File: src/rtl/pong_pkg.sv
// Shared pong geometry, FSM state encoding and derived serve coordinates.
package pong_pkg;

  localparam int unsigned HScreen  = 640;
  localparam int unsigned VScreen  = 480;
  localparam int unsigned Border   = 10;
  localparam int unsigned BallSize = 10;
  localparam int unsigned POffset  = 20;
  localparam int unsigned PWidth   = 8;
  localparam int unsigned PHigh    = 96;
  localparam int unsigned Speed    = 2;
  localparam int unsigned MaxStep  = 6;

  localparam int unsigned ServeXLeft  = Border + POffset + PWidth;              // 38
  localparam int unsigned ServeXRight = HScreen - ServeXLeft - BallSize;        // 592
  localparam int unsigned ServeY      = (VScreen - BallSize) / 2;               // 235

  typedef enum logic [1:0] {
    StIdle,
    StPlay,
    StScored
  } state_e;

endpackage

File: src/rtl/ball_collide.sv
// Combinational paddle-overlap and edge-proximity flags for the ball FSM.
module ball_collide
  import pong_pkg::*;
#(
  parameter int unsigned H_SCREEN  = HScreen,
  parameter int unsigned V_SCREEN  = VScreen,
  parameter int unsigned BORDER    = Border,
  parameter int unsigned BALL_SIZE = BallSize,
  parameter int unsigned P_OFFSET  = POffset,
  parameter int unsigned P_WIDTH   = PWidth,
  parameter int unsigned P_HIGH    = PHigh,
  parameter int unsigned SPEED     = Speed
) (
  input  logic [9:0] ball_x,
  input  logic [9:0] ball_y,
  input  logic       dx_right,
  input  logic       dy_down,
  input  logic [2:0] step,
  input  logic [9:0] p1_y,
  input  logic [9:0] p2_y,
  output logic       hit_r,
  output logic       hit_l,
  output logic       miss_r,
  output logic       miss_l,
  output logic       bounce_bot,
  output logic       bounce_top
);

  localparam logic [10:0] PadL = 11'(BORDER + P_OFFSET + P_WIDTH);
  localparam logic [10:0] PadR = 11'(H_SCREEN - BORDER - P_OFFSET - P_WIDTH);

  logic [10:0] bx, by, stp, right_edge, bot_edge, p1, p2;
  logic        ov_l, ov_r;

  // 11-bit arithmetic so right_edge + step can never wrap.
  always_comb begin
    bx         = {1'b0, ball_x};
    by         = {1'b0, ball_y};
    stp        = {8'd0, step};
    p1         = {1'b0, p1_y};
    p2         = {1'b0, p2_y};
    right_edge = bx + 11'(BALL_SIZE);
    bot_edge   = by + 11'(BALL_SIZE);
    ov_l       = (bot_edge > p1) && (by < p1 + 11'(P_HIGH));
    ov_r       = (bot_edge > p2) && (by < p2 + 11'(P_HIGH));
    hit_r      = dx_right && (right_edge <= PadR) && (right_edge + stp >= PadR) && ov_r;
    hit_l      = !dx_right && (bx >= PadL) && (bx <= PadL + stp) && ov_l;
    miss_r     = dx_right && (right_edge + stp >= 11'(H_SCREEN - BORDER));
    miss_l     = !dx_right && (bx <= 11'(BORDER) + stp);
    bounce_bot = dy_down && (bot_edge + 11'(SPEED) >= 11'(V_SCREEN - BORDER));
    bounce_top = !dy_down && (by <= 11'(BORDER + SPEED));
  end

endmodule

File: src/rtl/ball_engine.sv
// Pong ball motion FSM (IDLE/PLAY/SCORED) with paddle bounce and scoring.
// Define BALL_ENGINE_SPEEDUP_EN to speed the ball up every fourth paddle hit.
module ball_engine
  import pong_pkg::*;
#(
  parameter int unsigned H_SCREEN  = HScreen,
  parameter int unsigned V_SCREEN  = VScreen,
  parameter int unsigned BORDER    = Border,
  parameter int unsigned BALL_SIZE = BallSize,
  parameter int unsigned P_OFFSET  = POffset,
  parameter int unsigned P_WIDTH   = PWidth,
  parameter int unsigned P_HIGH    = PHigh,
  parameter int unsigned SPEED     = Speed
) (
  input  logic       clk_pix,
  input  logic       reset,
  input  logic       frame_tick,
  input  logic       serve,
  input  logic       serve_side,
  input  logic [9:0] p1_y,
  input  logic [9:0] p2_y,
  output logic [9:0] ball_x,
  output logic [9:0] ball_y,
  output logic       in_play,
  output logic       paddle_hit,
  output logic       point_p1,
  output logic       point_p2
);

  localparam logic [9:0] XLeft    = 10'(BORDER + P_OFFSET + P_WIDTH);
  localparam logic [9:0] XRight   = 10'(H_SCREEN - (BORDER + P_OFFSET + P_WIDTH) - BALL_SIZE);
  localparam logic [9:0] YServe   = 10'((V_SCREEN - BALL_SIZE) / 2);
  localparam logic [9:0] YBottom  = 10'(V_SCREEN - BORDER - BALL_SIZE);
  localparam logic [9:0] YTop     = 10'(BORDER);
  localparam logic [2:0] StepBase = 3'(SPEED);

  state_e     state_q, state_d;
  logic [9:0] ball_x_q, ball_x_d, ball_y_q, ball_y_d;
  logic       dx_q, dx_d, dy_q, dy_d;
  logic       hit_q, hit_d, p1_q, p1_d, p2_q, p2_d, in_play_q;
  logic [2:0] step;
  logic       hit_r, hit_l, miss_r, miss_l, bounce_bot, bounce_top;

  ball_collide #(
    .H_SCREEN  (H_SCREEN),
    .V_SCREEN  (V_SCREEN),
    .BORDER    (BORDER),
    .BALL_SIZE (BALL_SIZE),
    .P_OFFSET  (P_OFFSET),
    .P_WIDTH   (P_WIDTH),
    .P_HIGH    (P_HIGH),
    .SPEED     (SPEED)
  ) u_collide (
    .ball_x     (ball_x_q),
    .ball_y     (ball_y_q),
    .dx_right   (dx_q),
    .dy_down    (dy_q),
    .step       (step),
    .p1_y       (p1_y),
    .p2_y       (p2_y),
    .hit_r      (hit_r),
    .hit_l      (hit_l),
    .miss_r     (miss_r),
    .miss_l     (miss_l),
    .bounce_bot (bounce_bot),
    .bounce_top (bounce_top)
  );

  always_comb begin
    state_d  = state_q;
    ball_x_d = ball_x_q;
    ball_y_d = ball_y_q;
    dx_d     = dx_q;
    dy_d     = dy_q;
    hit_d    = 1'b0;
    p1_d     = 1'b0;
    p2_d     = 1'b0;
    unique case (state_q)
      StIdle: begin
        ball_x_d = serve_side ? XRight : XLeft;
        ball_y_d = YServe;
        dx_d     = 1'b1;
        dy_d     = 1'b1;
        if (serve) begin
          state_d = StPlay;
          dx_d    = !serve_side;
        end
      end
      StPlay: begin
        if (frame_tick) begin
          if (bounce_bot) begin
            ball_y_d = YBottom;
            dy_d     = 1'b0;
          end else if (bounce_top) begin
            ball_y_d = YTop;
            dy_d     = 1'b1;
          end else begin
            ball_y_d = dy_q ? ball_y_q + 10'(SPEED) : ball_y_q - 10'(SPEED);
          end
          // Paddle hit beats miss beats free motion.
          if (hit_r) begin
            ball_x_d = XRight;
            dx_d     = 1'b0;
            hit_d    = 1'b1;
          end else if (hit_l) begin
            ball_x_d = XLeft;
            dx_d     = 1'b1;
            hit_d    = 1'b1;
          end else if (miss_r) begin
            state_d  = StScored;
            ball_x_d = ball_x_q;
            p1_d     = 1'b1;
          end else if (miss_l) begin
            state_d  = StScored;
            ball_x_d = ball_x_q;
            p2_d     = 1'b1;
          end else begin
            ball_x_d = dx_q ? ball_x_q + 10'(step) : ball_x_q - 10'(step);
          end
        end
      end
      StScored: begin
        if (frame_tick) begin
          state_d  = StIdle;
          ball_x_d = serve_side ? XRight : XLeft;
          ball_y_d = YServe;
          dx_d     = 1'b1;
          dy_d     = 1'b1;
        end
      end
      default: state_d = StIdle;
    endcase
  end

  always_ff @(posedge clk_pix) begin
    if (reset) begin
      state_q   <= StIdle;
      ball_x_q  <= XLeft;
      ball_y_q  <= YServe;
      dx_q      <= 1'b1;
      dy_q      <= 1'b1;
      hit_q     <= 1'b0;
      p1_q      <= 1'b0;
      p2_q      <= 1'b0;
      in_play_q <= 1'b0;
    end else begin
      state_q   <= state_d;
      ball_x_q  <= ball_x_d;
      ball_y_q  <= ball_y_d;
      dx_q      <= dx_d;
      dy_q      <= dy_d;
      hit_q     <= hit_d;
      p1_q      <= p1_d;
      p2_q      <= p2_d;
      in_play_q <= (state_d == StPlay);
    end
  end

`ifdef BALL_ENGINE_SPEEDUP_EN
  localparam logic [2:0] StepMax = 3'(MaxStep);
  logic [1:0] hit_cnt_q, hit_cnt_d;
  logic [2:0] step_q, step_d;

  always_comb begin
    hit_cnt_d = hit_cnt_q;
    step_d    = step_q;
    if (state_q == StIdle) begin
      hit_cnt_d = 2'd0;
      step_d    = StepBase;
    end else if (hit_d) begin
      hit_cnt_d = hit_cnt_q + 2'd1;
      if (hit_cnt_q == 2'd3 && step_q < StepMax) step_d = step_q + 3'd1;
    end
  end

  always_ff @(posedge clk_pix) begin
    if (reset) begin
      hit_cnt_q <= 2'd0;
      step_q    <= StepBase;
    end else begin
      hit_cnt_q <= hit_cnt_d;
      step_q    <= step_d;
    end
  end

  assign step = step_q;
`else
  assign step = StepBase;
`endif

  assign ball_x     = ball_x_q;
  assign ball_y     = ball_y_q;
  assign in_play    = in_play_q;
  assign paddle_hit = hit_q;
  assign point_p1   = p1_q;
  assign point_p2   = p2_q;

endmodule
File: config.mk
export PLATFORM = asap7
export DESIGN_NAME = ball_engine
export DESIGN_NICKNAME = d
export VERILOG_FILES = /design/src/rtl/pong_pkg.sv /design/src/rtl/ball_collide.sv /design/src/rtl/ball_engine.sv
export SDC_FILE = /design/constraint.sdc
export NUM_CORES = 1
export LEC_CHECK = 0
export BUFFER_PORTS_ARGS = -buffer_cell BUFx3_ASAP7_75t_R
export CAP_MARGIN = 5
export CELL_PAD_IN_SITES_DETAIL_PLACEMENT = 0
export CELL_PAD_IN_SITES_GLOBAL_PLACEMENT = 1
export CORE_ASPECT_RATIO = 0.5
export CORE_MARGIN = 1
export CORE_UTILIZATION = 46
export CORNER = TC
export CTS_CLUSTER_DIAMETER = 15
export DETAILED_ROUTE_END_ITERATION = 12
export GPL_TIMING_DRIVEN = 0
export HOLD_SLACK_MARGIN = 8.0
export PLACE_DENSITY_LB_ADDON = 0.1
export SLEW_MARGIN = 0
export SYNTH_ARGS = -nofsm -noshare
export SYNTH_HDL_FRONTEND = slang
export SYNTH_SLANG_ARGS = --single-unit
File: constraint.sdc
# times in ps, capacitances in fF
create_clock -name clk_pix -period 590 [get_ports clk_pix]
set_clock_uncertainty 20 [all_clocks]
set_input_delay 59 -clock clk_pix [delete_from_list [all_inputs] [get_ports clk_pix]]
set_output_delay 59 -clock clk_pix [all_outputs]
set_load 3 [all_outputs]
## After elaboration in Yosys (flattened, before gate mapping)

Cells that the tools add are included.

- Flip-flop bits (word level): 28
- Input bits: 25
- Output and inout port bits: 24
- Logic and storage cells: 103

- $add $sub $neg: 10
- Magnitude comparators: 12
- Equal/unequal tests: 9
- Multiplexer cells: 37
- Bitwise operators: 2
- Reductions and logical operators: 24

Operators with widths:

| operator | number |
|---|---|
| 10-bit 2-to-1 mux | 13 |
| 10-bit case mux with 3 select lines | 2 |
| 10-bit by 4-bit adder with 11-bit output (second input constant) | 2 |
| 10-bit by 7-bit adder with 11-bit output (second input constant) | 2 |
| 11-bit by 2-bit adder with 11-bit output (second input constant) | 2 |
| 11-bit by 10-bit >= comparator with 1-bit output (second input constant) | 2 |
| 11-bit by 10-bit greater-than comparator with 1-bit output | 2 |
| 10-bit by 11-bit < comparator with 1-bit output | 2 |
| 10-bit by 2-bit adder with 10-bit output (second input constant) | 2 |
| 10-bit by 4-bit <= comparator with 1-bit output (second input constant) | 2 |
| 10-bit by 2-bit subtractor with 10-bit output (second input constant) | 2 |
| 2-bit 2-to-1 mux | 7 |
| 1-bit logical AND | 12 |
| 1-bit 2-to-1 mux | 12 |
| 11-bit by 9-bit >= comparator with 1-bit output (second input constant) | 1 |
| 11-bit by 10-bit <= comparator with 1-bit output (second input constant) | 1 |
| 10-bit by 6-bit >= comparator with 1-bit output (second input constant) | 1 |
| 10-bit by 6-bit <= comparator with 1-bit output (second input constant) | 1 |
| 4-bit != test (second input constant) | 2 |
| 4-bit AND reduction | 2 |
| 3-bit != test (second input constant) | 2 |
| 1-bit case mux with 3 select lines | 2 |
| 2-bit case mux with 3 select lines | 1 |
| 6-bit OR reduction | 1 |
| 11 further kinds | 16 |

## Longest topological paths before layout

Gate-level depths: netlist of the first run.

- Depth after elaboration: 10
- Mapped depth: 15
- Gate-level depth less buffers: 14

## By module

From an unflattened synthesis of the first run, not the netlist that was laid out.

- Cell total of the unflattened synthesis: 507
- Area total of the unflattened synthesis: 55.841 µm²

Modules (own cells, without submodules):

| module | times used | cells an instance | area an instance (µm²) | sequential area each (µm²) |
|---|---|---|---|---|
| ball_collide | 1 | 275 | 29.189 | 0.000 |
| ball_engine | 1 | 232 | 26.652 | 7.582 |

## Worst setup path after synthesis of the first run

Ideal clock, no wire load.

- Kind: flip-flop to flip-flop
- Start point: register ball_x_q[2], in the netlist ball_x[2]
- End point: register ball_x_q[1], in the netlist ball_x[1]
- Setup time: 6.5 ps
- Arrival time: 507.3 ps
- Data required time: 563.5 ps
- Path slack: 56.2 ps
- Cell stages (with the launch flop): 14
- Buffers on the path: 1
- Period minus slack after synthesis: 533.8 ps
- Cells stage by stage: DFFHQNx1 BUFx6f OA21x2 OR4x1 XNOR2x2 OR4x1 INVx1 FAx1 OR5x1 AND2x2 OR5x1 OR3x2 AO21x1 AO221x2

- Longest elaborated chain between the ends: 8

RTL lines:

| what | line | text |
|---|---|---|
| start, declared | ball_engine.sv:38 | `logic [9:0] ball_x_q, ball_x_d, ball_y_q, ball_y_d;` |
| start signal, assigned | ball_engine.sv:138 | `ball_x_q <= XLeft;` |
| start signal, assigned | ball_engine.sv:148 | `ball_x_q <= ball_x_d;` |
| 10-bit by 4-bit adder with 11-bit output or 10-bit by 6-bit >= comparator with 1-bit output (tied branches) | ball_collide.sv:42, ball_collide.sv:47 |  |
| 11-bit by 2-bit adder with 11-bit output (tied with other cells) | ball_collide.sv:46, ball_collide.sv:48 |  |
| 11-bit by 10-bit >= comparator with 1-bit output (tied with other cells) | ball_collide.sv:46 | `hit_r = dx_right && (right_edge <= PadR) && (right_edge + stp >= PadR) && ov_r;` |
| 1-bit logical AND (on tied branches) | ball_collide.sv:46, ball_collide.sv:47 |  |
| 1-bit logical AND or 10-bit 2-to-1 mux (tied branches) | ball_collide.sv:46, ball_engine.sv:105 |  |
| 10-bit 2-to-1 mux | ball_engine.sv:101 | `if (hit_r) begin` |
| 10-bit 2-to-1 mux | ball_engine.sv:90 | `if (frame_tick) begin` |
| 10-bit case mux with 3 select lines | ball_engine.sv:78 | `unique case (state_q)` |

Parallel ways exist; a longest one is shown, timed or not. The select of a mux whose other input is x is not followed.
A chain may end at the register's enable or synchronous reset.

## Final worst setup path of the first run

- Start point: register ball_x_q[2], in the netlist ball_x[2]
- End point: register ball_x_q[5], in the netlist ball_x[5]

- Longest elaborated chain between the ends: 8

RTL lines:

| what | line | text |
|---|---|---|
| 10-bit by 4-bit adder with 11-bit output (tied with other cells) | ball_collide.sv:42 | `right_edge = bx + 11'(BALL_SIZE);` |
| 11-bit by 2-bit adder with 11-bit output (tied with other cells) | ball_collide.sv:46, ball_collide.sv:48 |  |
| 11-bit by 10-bit >= comparator with 1-bit output (tied with other cells) | ball_collide.sv:46 |  |
| 1-bit logical AND (tied with other cells) | ball_collide.sv:46 |  |
| 1-bit logical AND or 10-bit 2-to-1 mux (tied branches) | ball_collide.sv:46, ball_engine.sv:105 |  |
| 10-bit 2-to-1 mux | ball_engine.sv:101 |  |
| 10-bit 2-to-1 mux | ball_engine.sv:90 |  |
| 10-bit case mux with 3 select lines | ball_engine.sv:78 |  |

Parallel ways exist; a longest one is shown, timed or not. The select of a mux whose other input is x is not followed.

==> summary.txt, run 1 <==
Outcome
  – Status: finished, final reports clean

Cells and area
  – # diodes: 0
  – Share of layout cells above drive strength 1: 0.429
  – Post-layout util: 0.529
  – Fin area: 57.5 um2
  – P&R area growth vs syn: 11.5%
  – Fin nets: ~540
  – Final Non-Filler Cells: 560
  – Fill cells: 683

Timing
  – Period minus WS final: approximately 570 ps
  – Final Cycle Share: 0.972
  – Final Hold Viols: 0
  – Final setup fails: 0
  – Worst-Margin Slew: approximately 120 ps
  – Fin. max-slew vios: 0
  – Slew HR: 0.634
  – RSZ-0062 raised after global routing: no
  – Max Freq: roughly 1.7 GHz
  – Post-route setup slack: approximately 17 ps
  – Hold_ws: between 15 and 20 ps
  – Final setup TNS: 0 ps

Routing
  – Vias: between 4000 and 5000
  – Routed Antenna Nets: 0
  – 1st-pass router iterations: 4
  – Vias/cell: just under 8
  – DRC: 0
  – Initial drt markers: 100
  – Final WL: ~1300 um
  – Routed M2 length: approximately 530 um
  – Post-DR wirelength/cell: 2.26 um
  – Wire length on M4: 114 um
  – M3 WL post-DR: a little under 600 um

CTS
  – CTS sink cnt: 26
  – CTS buffer count: 3
  – Worst-skew pair later-pin latency: around 56 ps
  – H-tree levels: 1
  – # resized after CTS: 0
  – CTS tree: built
  – Post CTS Setup Buffer Count: 0
  – Clock tree root buffer cell: BUFx4
  – Reg clk slew, reported paths: approximately 30 ps
  – Post-CTS Hold Buffers: 1
  – CTS max path bufs: 2

Critical path
  – Largest stage delay on the critical path: between 60 and 70 ps
  – Flop2flop setup slack: roughly 17 ps
  – Critical path peak fanout: 9
  – Crit end category: flop
  – Largest delay share family, worst path: simple AND/OR/NAND/NOR gates
  – Critical path arrival: ~610 ps
  – Startpoint types: flop
  – Worst path slowest cell: DFFHQNx1
  – Buf+Inv Stages, Crit Path: 3
  – Worst endpoint required time: around 630 ps
  – Register-to-Register Path Depth: 15
  – Worst r2r dst: ball_x[5]
  – Crit-path cells: BUFx6f, OA21x2, OR4x1, XNOR2x2, OR4x1, INVx1, FAx1, INVx1, AND4x1, NAND2x1, AO21x1, NAND2x2, OAI21x1, OA211x2, OR3x1
  – WS Path Type: flop to flop
  – Reg2reg start: ball_x[2]

Power
  – Maximum VDD drop: about 1.5 mV
  – PwrDens: 2840 nW/um2
  – Final Power: between 150 and 200 uW
  – Static Leak: 56.1 nW

Die
  – Starting Density: 0.475
  – # IOs: 49
  – Num rows: 27
  – Die H: approximately 9.5 um
  – CORE AREA: between 100 and 150 um2
  – DIE AREA: 161 um2
  – Die X: 17.0 um

Hold path
  – Hold depth: 3
  – Hold Path Origin: serve
  – Worst Hold Class: primary input to flop
  – Endpoint, Worst Hold: in_play

Global route
  – Vias in the first global route: between 4000 and 5000
  – Pin count of the biggest net entering global routing: 15
  – GRT Util Overall: 0.0948
  – GRT overflow: 0
  – First-pass GRT wire length: between 1500 and 2000 um

Placed design
  – Placed cell count: ~560
  – Placed inst area: about 57 um2
  – Routability cong.: between 0.5 and 0.6
  – IO buf count: 44
  – DPL Wire Length: between 900 and 1000 um
  – Pre-CTS setup slack: approximately 25 ps

Synthesis
  – Async set-reset flop share out of synthesis: 0
  – Cells after Synth: approximately 460
  – Largest family of logic cells by synthesized area: compound AO/OA/AOI/OAI gates
  – Synth warn: 1
  – Compound-cell area share of the yosys netlist: 0.341
  – Sequential fraction of the synthesis area: 0.147
  – Adder-cell share of the synthesized area: 0.0339
  – Xor and xnor fraction of the mapped netlist area: 0.0995
  – Synth Register Bits: 26
  – Simple-Gate Fraction of Synth Area: 0.276
  – Top FF cell, synth: DFFHQNx1
  – Syn_nets: roughly 500
  – Cell variety after synth: 47
  – Syn Area/Cell: 0.113 um2
  – Synthesized area: 51.6 um2

Flow run
  – Max cap viols: 0
-- synth_stat cells, types with 2 or more instances --
cell / number / area share
DFFHQNx1: 26 / 0.15
AOI211x1: 3 / 0.010
AOI21x1: 10 / 0.023
OA211x2: 16 / 0.036
AND5x1: 4 / 0.0090
BUFx6f: 5 / 0.014
OR3x1: 21 / 0.036
OA22x2: 3 / 0.0085
OR5x1: 5 / 0.011
AO32x1: 5 / 0.011
AND3x1: 21 / 0.036
OR2x2: 14 / 0.024
BUFx3: 2 / 0.0034
OR4x1: 10 / 0.020
OA222x2: 2 / 0.0068
NOR2x1: 17 / 0.029
NOR3x1: 2 / 0.0062
AND2x2: 21 / 0.036
OA21x2: 32 / 0.063
AO21x1: 43 / 0.073
FAx1: 6 / 0.024
BUFx2: 23 / 0.033
AO22x1: 4 / 0.010
AND4x1: 9 / 0.018
AO31x2: 2 / 0.0090
NAND2x1: 23 / 0.039
XNOR2x2: 21 / 0.065
BUFx8: 2 / 0.0068
NAND3x1: 2 / 0.0062
INVx1: 50 / 0.042
OAI21x1: 12 / 0.027
MAJx2: 4 / 0.010
XOR2x2: 11 / 0.034
AO221x1: 12 / 0.034
OA31x2: 2 / 0.0085
-- cell families (layout without fill, tap and decap cells) --
logic type | after synthesis | in the layout
xor+xnor | 32 | 32
other cells | 1 | 1
buf+inv | 84 | 133
simple gates | 152 | 152
fa+ha+maj | 10 | 10
compound gates | 152 | 152
flops | 26 | 26
-- flip-flops by register name, summed over array words and instances, names as in the netlist --
register / cells
ball_x: 9
ball_y: 10
dx_q: 1
dy_q: 1
in_play: 1
paddle_hit: 1
point_p1: 1
point_p2: 1
state_q: 1
-- worst max-delay path by stage --
stage | startpoint | endpoint | cells after the start
after floorplan | ball_x[2] | ball_x[1] | 13
after global placement | ball_x[2] | ball_x[5] | 15
after detailed placement | ball_x[2] | ball_x[5] | 15
after CTS | ball_x[2] | ball_x[5] | 15
after global routing | ball_x[2] | ball_x[5] | 15
final | ball_x[2] | ball_x[5] | 15
-- per-layer routing --
| metal | part of all wire | global-route usage | vias to the layer above |
|---|---|---|---|
| M3 | 0.47 | 0.193 | 250 |
| M6 | 0 | 0 | 0 |
| M1 | - | - | 1719 |
| M5 | 0.018 | 0.0127 | 2 |
| M2 | 0.42 | 0.226 | 2433 |
| M7 | 0 | 0 | - |
| M4 | 0.090 | 0.0233 | 32 |
-- layout make-up --
type | instances | area (um2) | area share
multi-input combinational | 346 | 38.7 | 0.673
sequential | 26 | 7.58 | 0.132
timing repair buffer | 45 | 3.92 | 0.0682
buffer | 32 | 2.93 | 0.0510
inverter | 52 | 2.32 | 0.0403
tap | 54 | 1.57 | 0.0274
clock buffer | 4 | 0.423 | 0.00735
tie | 1 | 0.0437 | 0.000761
-- where the power goes --
group	internal (mW)	switching, mW	leakage [nW]	total (mW)
Sequential	0.0548	0.00275	5.70	0.0576
Combinational	0.0376	0.0380	49.9	0.0756
Clock	0.0124	0.0175	0.495	0.0299
-- cell usage in the layout, fill, tap and decap left out, types with 23 or more instances in the layout --
cell / instances
OA21x2: 32
BUFx3: 46
DFFHQNx1: 26
INVx1: 50
BUFx2: 24
AO21x1: 43
NAND2x1: 23
-- worst reg2reg max path: cells and delay by family (launching register included) --
family	cells	stage delay [ps]
AND/OR/NAND/NOR	6	189
flip-flops	1	69
buffers and inverters	3	62
XOR/XNOR	1	32
AO/OA/AOI/OAI	4	138
adder cells (fa/ha/maj)	1	65
Note: power is estimated with default switching activity, not from simulation.
==> run 2, diff against run 1 <==
Settings changed: CORE_UTILIZATION 46 to 25.
==> summary.txt, run 2 (same netlist as run 1, synthesis figures left out) <==
Critical path
  – Startpoint types: flop
  – Largest stage delay on the critical path: around 70 ps
  – Critical path arrival: between 600 and 700 ps
  – Crit-path cells: BUFx6f, OA21x2, OR4x1, XNOR2x2, OR4x1, INVx1, FAx1, BUFx3, INVx1, AND4x1, NAND2x1, AO21x1, NAND2x2, OAI21x1, OA211x2, OR3x1
  – Crit end category: flop
  – WS Path Type: flop to flop
  – Critical path peak fanout: 9
  – Worst path slowest cell: DFFHQNx1
  – Worst endpoint required time: 627 ps

Routing
  – Final WL: approximately 1500 um
  – Vias/cell: about 7.7
  – Post-DR wirelength/cell: between 2 and 3 um
  – Vias: 4446
  – 1st-pass router iterations: 3
  – Routed Antenna Nets: 0
  – DRC: 0
  – Routed M2 length: around 740 um
  – Initial drt markers: ~110
  – M3 WL post-DR: a little over 700 um
  – Top routing layer in use: M5
  – Wire length on M4: roughly 50 um

Hold path
  – Worst Hold Class: primary input to flop

Timing
  – Final Cycle Share: 0.958
  – Slew HR: 0.650
  – Hold_ws: 15.5 ps
  – Fin. max-slew vios: 0
  – Period minus WS final: between 500 and 600 ps
  – Final Hold Viols: 0
  – Final setup TNS: 0 ps
  – Worst-Margin Slew: approximately 110 ps
  – Max Freq: 1.77 GHz
  – Final setup fails: 0
  – RSZ-0062 raised after global routing: no

CTS
  – H-tree levels: 1
  – Worst-skew pair later-pin latency: 57 ps
  – CTS tree: built
  – CTS sink cnt: 26
  – Reg clk slew, reported paths: between 20 and 30 ps
  – CTS buffer count: 3
  – CTS max path bufs: 2
  – Clock tree root buffer cell: BUFx4

Placed design
  – DPL Wire Length: about 1200 um
  – IO buf count: 44
  – Routability cong.: roughly 0.54

Cells and area
  – Post-layout util: 0.287
  – Max reg flops: 10
  – Fin nets: approximately 540
  – P&R area growth vs syn: 12.7%
  – Share of layout cells above drive strength 1: 0.430
  – Most common cell after layout, fill and taps aside: INVx1
  – # diodes: 0
  – Commonest non-fill, non-tap cells in the layout: INVx1, BUFx3, AO21x1, OA21x2, DFFHQNx1

Die
  – DIE AREA: 271 um2
  – CORE AREA: slightly above 200 um2
  – Die H: approximately 12 um
  – Die X: roughly 22 um
  – # IOs: 49
  – Starting Density: 0.255
  – Num rows: 37

Power
  – Comb power frac: 0.473
  – Clk pwr share: 0.173
  – Static Leak: around 56 nW
  – Pint: ~100 uW
  – Sw Ratio: 0.369
  – Psw: around 60 uW
  – Seq pwr share: 0.354
  – PwrDens: approximately 2800 nW/um2
  – Maximum VDD drop: roughly 1.2 mV

Global route
  – Pin count of the biggest net entering global routing: 16
  – Vias in the first global route: 3980
  – GRT Util Overall: 0.0661
  – First-pass GRT wire length: between 2000 and 2500 um
  – GRT overflow: 0

Flow run
  – Max cap viols: 0

Outcome
  – Status: finished, final reports clean
-- run 2: cell type report --
type                            count  area (um2)
Inverter                           52        2.32
Buffer                             32        2.93
Clock inverter                      1      0.0729
Clock buffer                        3       0.306
Tap cell                           74        2.16
Sequential cell                    26        7.58
Multi-Input combinational cell    346        38.7
Timing Repair Buffer               46        4.01
Fill cell                        1043         144
Tie cell                            1      0.0437
-- run 2: power groups by stage --
stage          Clock, mW  Combinational, mW  Sequential, mW
2_1_floorplan          0             0.0602          0.0595
3_3_place_gp           0             0.0773          0.0600
3_5_place_dp           0             0.0769          0.0599
4_1_cts           0.0287             0.0772          0.0577
5_1_grt           0.0302             0.0809          0.0579
6_report          0.0281             0.0771          0.0577
-- run 2: path summary, 6_finish.rpt --
path | startpoint | end | slack, ps | cells past startpoint
worst max-delay path | ball_x[2] | ball_x[5] | 25 | 16
worst min-delay path | serve | in_play | 15 | 3
worst max register to register | ball_x[2] | ball_x[5] | 25 | 16
worst min register to register | state_q[1] | in_play | 54 | 2
-- run 2: worst max-delay path, delay by kind of cell (launching register included) --
family,cells,cell delay [ps]
AOI/OAI and AO/OA,4,138
and+or+nand+nor,6,183
xor gates and xnor gates,1,31
adders and majority gates,1,41
buffers and inverters,4,79
DFF,1,68
-- run 2: timing repair --
| action | 4_1_cts | 5_1_grt |
|---|---|---|
| setup buffers | 0 | 1 |
| resized for setup | 0 | 0 |
| endpoints found under the setup margin | 0 | 3 |
| hold buffers | 1 | 0 |
| endpoints found under the hold margin | 1 | 0 |
-- run 2: stage by stage --
step	setup slack, ps	power (mW)	instances	cell area [um2]
floorplan	56.2	0.120	457	51.6
CTS	18.1	0.164	580	58.0
finish	25.0	0.163	581	58.1
global placement	19.3	0.137	575	57.6
global route	5.37	0.169	581	58.1
detailed placement	18.8	0.137	575	57.6
-- run 2: layer usage --
metal	vias to the layer above	global-route usage
M1	1721	-
M2	2539	0.172
M3	151	0.129
M4	35	0.0101
M5	0	0.00791
M6	0	0
M7	-	0
==> run 3, diff against run 2 <==
Settings changed: CORE_MARGIN 1 to 0.5, GPL_TIMING_DRIVEN 0 to 1.
==> summary.txt, run 3 (same netlist as run 1, synthesis figures left out) <==
Cells and area
  – Share of layout cells above drive strength 1: 0.415
  – Max reg flops: 10
  – Most common cell after layout, fill and taps aside: BUFx3
  – Fin nets: 526
  – Fill cells: ~1000
  – P&R area growth vs syn: 10.3%
  – Final Non-Filler Cells: approximately 570
  – # diodes: 0
  – Commonest non-fill, non-tap cells in the layout: BUFx3, INVx1, AO21x1, OA21x2, DFFHQNx1

CTS
  – Worst-skew pair later-pin latency: around 55 ps
  – Post CTS Setup Buffer Count: 0
  – H-tree levels: 1
  – # resized after CTS: 0
  – CTS tree: built
  – CTS buffer count: 3
  – Reg clk slew, reported paths: around 29 ps
  – Post-CTS Hold Buffers: 1
  – CTS max path bufs: 2
  – Clock tree root buffer cell: BUFx4
  – CTS sink cnt: 26

Critical path
  – Crit end category: flop
  – Crit-path cells: BUFx3, INVx3, OR5x2, OR4x1, INVx1, FAx1, INVx1, AND4x1, NAND2x1, AO21x1, NAND2x2, OAI21x1, OA211x2, OR3x1
  – Buf+Inv Stages, Crit Path: 4
  – Stages on worst setup path: 14
  – Register-to-Register Path Depth: 14
  – Largest delay share family, worst path: simple AND/OR/NAND/NOR gates
  – Critical path arrival: 567 ps
  – Critical path peak fanout: 8
  – Worst r2r dst: ball_x[5]
  – Reg2reg start: ball_x[3]
  – Worst endpoint required time: around 630 ps
  – Worst Setup SP: ball_x[3]
  – Critical Path Sink: ball_x[5]
  – Flop2flop setup slack: 58 ps
  – Largest stage delay on the critical path: between 60 and 70 ps
  – Startpoint types: flop
  – WS Path Type: flop to flop
  – Worst path slowest cell: OR5x2
  – Most common cell on crit path: INVx1

Routing
  – Vias: 4370
  – DRC: 0
  – Final WL: ~1400 um
  – 1st-pass router iterations: 3
  – Routed Antenna Nets: 0
  – Initial drt markers: between 100 and 150
  – Vias/cell: approximately 7.7
  – Post-DR wirelength/cell: approximately 2.5 um

Timing
  – Final Cycle Share: 0.901
  – Final setup fails: 0
  – Final setup TNS: 0 ps
  – Period minus WS final: roughly 530 ps
  – Fin. max-slew vios: 0
  – Worst-Margin Slew: 110 ps
  – Final Hold Viols: 0
  – Max Freq: roughly 1.9 GHz
  – RSZ-0062 raised after global routing: no
  – Slew HR: 0.655

Power
  – Psw: 58.7 uW
  – Pint: between 100 and 150 uW
  – Seq pwr share: 0.353
  – PwrDens: 2860 nW/um2
  – Static Leak: 53.9 nW
  – Maximum VDD drop: about 1 mV
  – Sw Ratio: 0.361
  – Comb power frac: 0.467
  – Clk pwr share: 0.180

Global route
  – Pin count of the biggest net entering global routing: 18
  – GRT M4 Usage: 0.00998
  – M2 Track Usage GR: 0.190
  – GRT overflow: 0
  – M3 Track Usage GR: 0.141
  – GRT Util Overall: 0.0728
  – Vias in the first global route: ~4000
  – Most Used Layer, Global Route: M2
  – First-pass GRT wire length: 2170 um

Die
  – DIE AREA: roughly 240 um2
  – Die X: 21.3 um
  – Die H: around 11 um
  – Starting Density: 0.255
  – # IOs: 49
  – CORE AREA: 202 um2
  – Num rows: 37

Placed design
  – DPL Wire Length: 1160 um
  – Placed cell count: 563
  – IO buf count: 47
  – Routability cong.: between 0.5 and 0.6

Outcome
  – Status: finished, final reports clean

Flow run
  – Max cap viols: 0

Hold path
  – Hold depth: 3
  – Worst Hold Class: primary input to flop
==> run 3: cell count changes in the layout (fill, tap and decap cells not counted) <==
cell and delta:
BUFx2 -23, BUFx8 -2, BUFx6f -5, BUFx3 +17
BUFx4f +1, INVx3 -1
==> run 3: worst min-delay path by stage <==
stage / to / from / slack (ps)
global placement: ball_x[9] / ball_x[9] / 61
global route: in_play / serve / 18
detailed placement: ball_x[9] / ball_x[9] / 59
finish: in_play / serve / 17
floorplan: ball_x[1] / reset / 52
CTS: in_play / serve / 16
==> run 3: power by group through the flow <==
stage / clock (mW) / sequential [mW] / combinational, mW
6_report: 0.0292 / 0.0575 / 0.0760
5_1_grt: 0.0311 / 0.0577 / 0.0797
4_1_cts: 0.0299 / 0.0575 / 0.0763
3_5_place_dp: 0 / 0.0597 / 0.0760
3_3_place_gp: 0 / 0.0598 / 0.0768
2_1_floorplan: 0 / 0.0595 / 0.0602
==> run 3: metrics by stage <==
| stage | power [mW] | setup slack (ps) | area (um2) | hold slack, ps | utilization |
|---|---|---|---|---|---|
| 5_1_grt | 0.168 | 34.2 | 56.9 | 17.5 | 0.281 |
| 6_report | 0.163 | 58.2 | 56.9 | 17.2 | 0.281 |
| 3_5_place_dp | 0.136 | 62.5 | 56.4 | 58.7 | 0.279 |
| 2_1_floorplan | 0.120 | 56.2 | 51.6 | 51.6 | - |
| 3_3_place_gp | 0.137 | 63.5 | 56.4 | 61.0 | 0.279 |
| 4_1_cts | 0.164 | 60.2 | 56.9 | 16.2 | 0.281 |
==> run 3: worst reg2reg max path: cells and delay by family, from the launching register on <==
kind                     cells  stage delay, ps
AO/OA/AOI/OAI                3             110
adder cells (fa/ha/maj)      1              62
buffers and inverters        4              79
flip-flops                   1              58
AND/OR/NAND/NOR              6             203
==> run 3: final cells by class <==
class / count / area, um2 / share of cell area
multi-input combinational: 346 / 38.7 / 0.680
timing repair buffer: 65 / 5.67 / 0.0997
clock buffer: 4 / 0.423 / 0.00743
tie: 1 / 0.0437 / 0.000769
tap: 74 / 2.16 / 0.0379
inverter: 52 / 2.32 / 0.0407
sequential: 26 / 7.58 / 0.133
==> run 3: layer usage <==
metal  routed length (um)  vias up
M7                      0        -
M6                      0        0
M5                     27        0
M4                     44       38
M3                    665      145
M2                    708     2492
M1                      -     1695
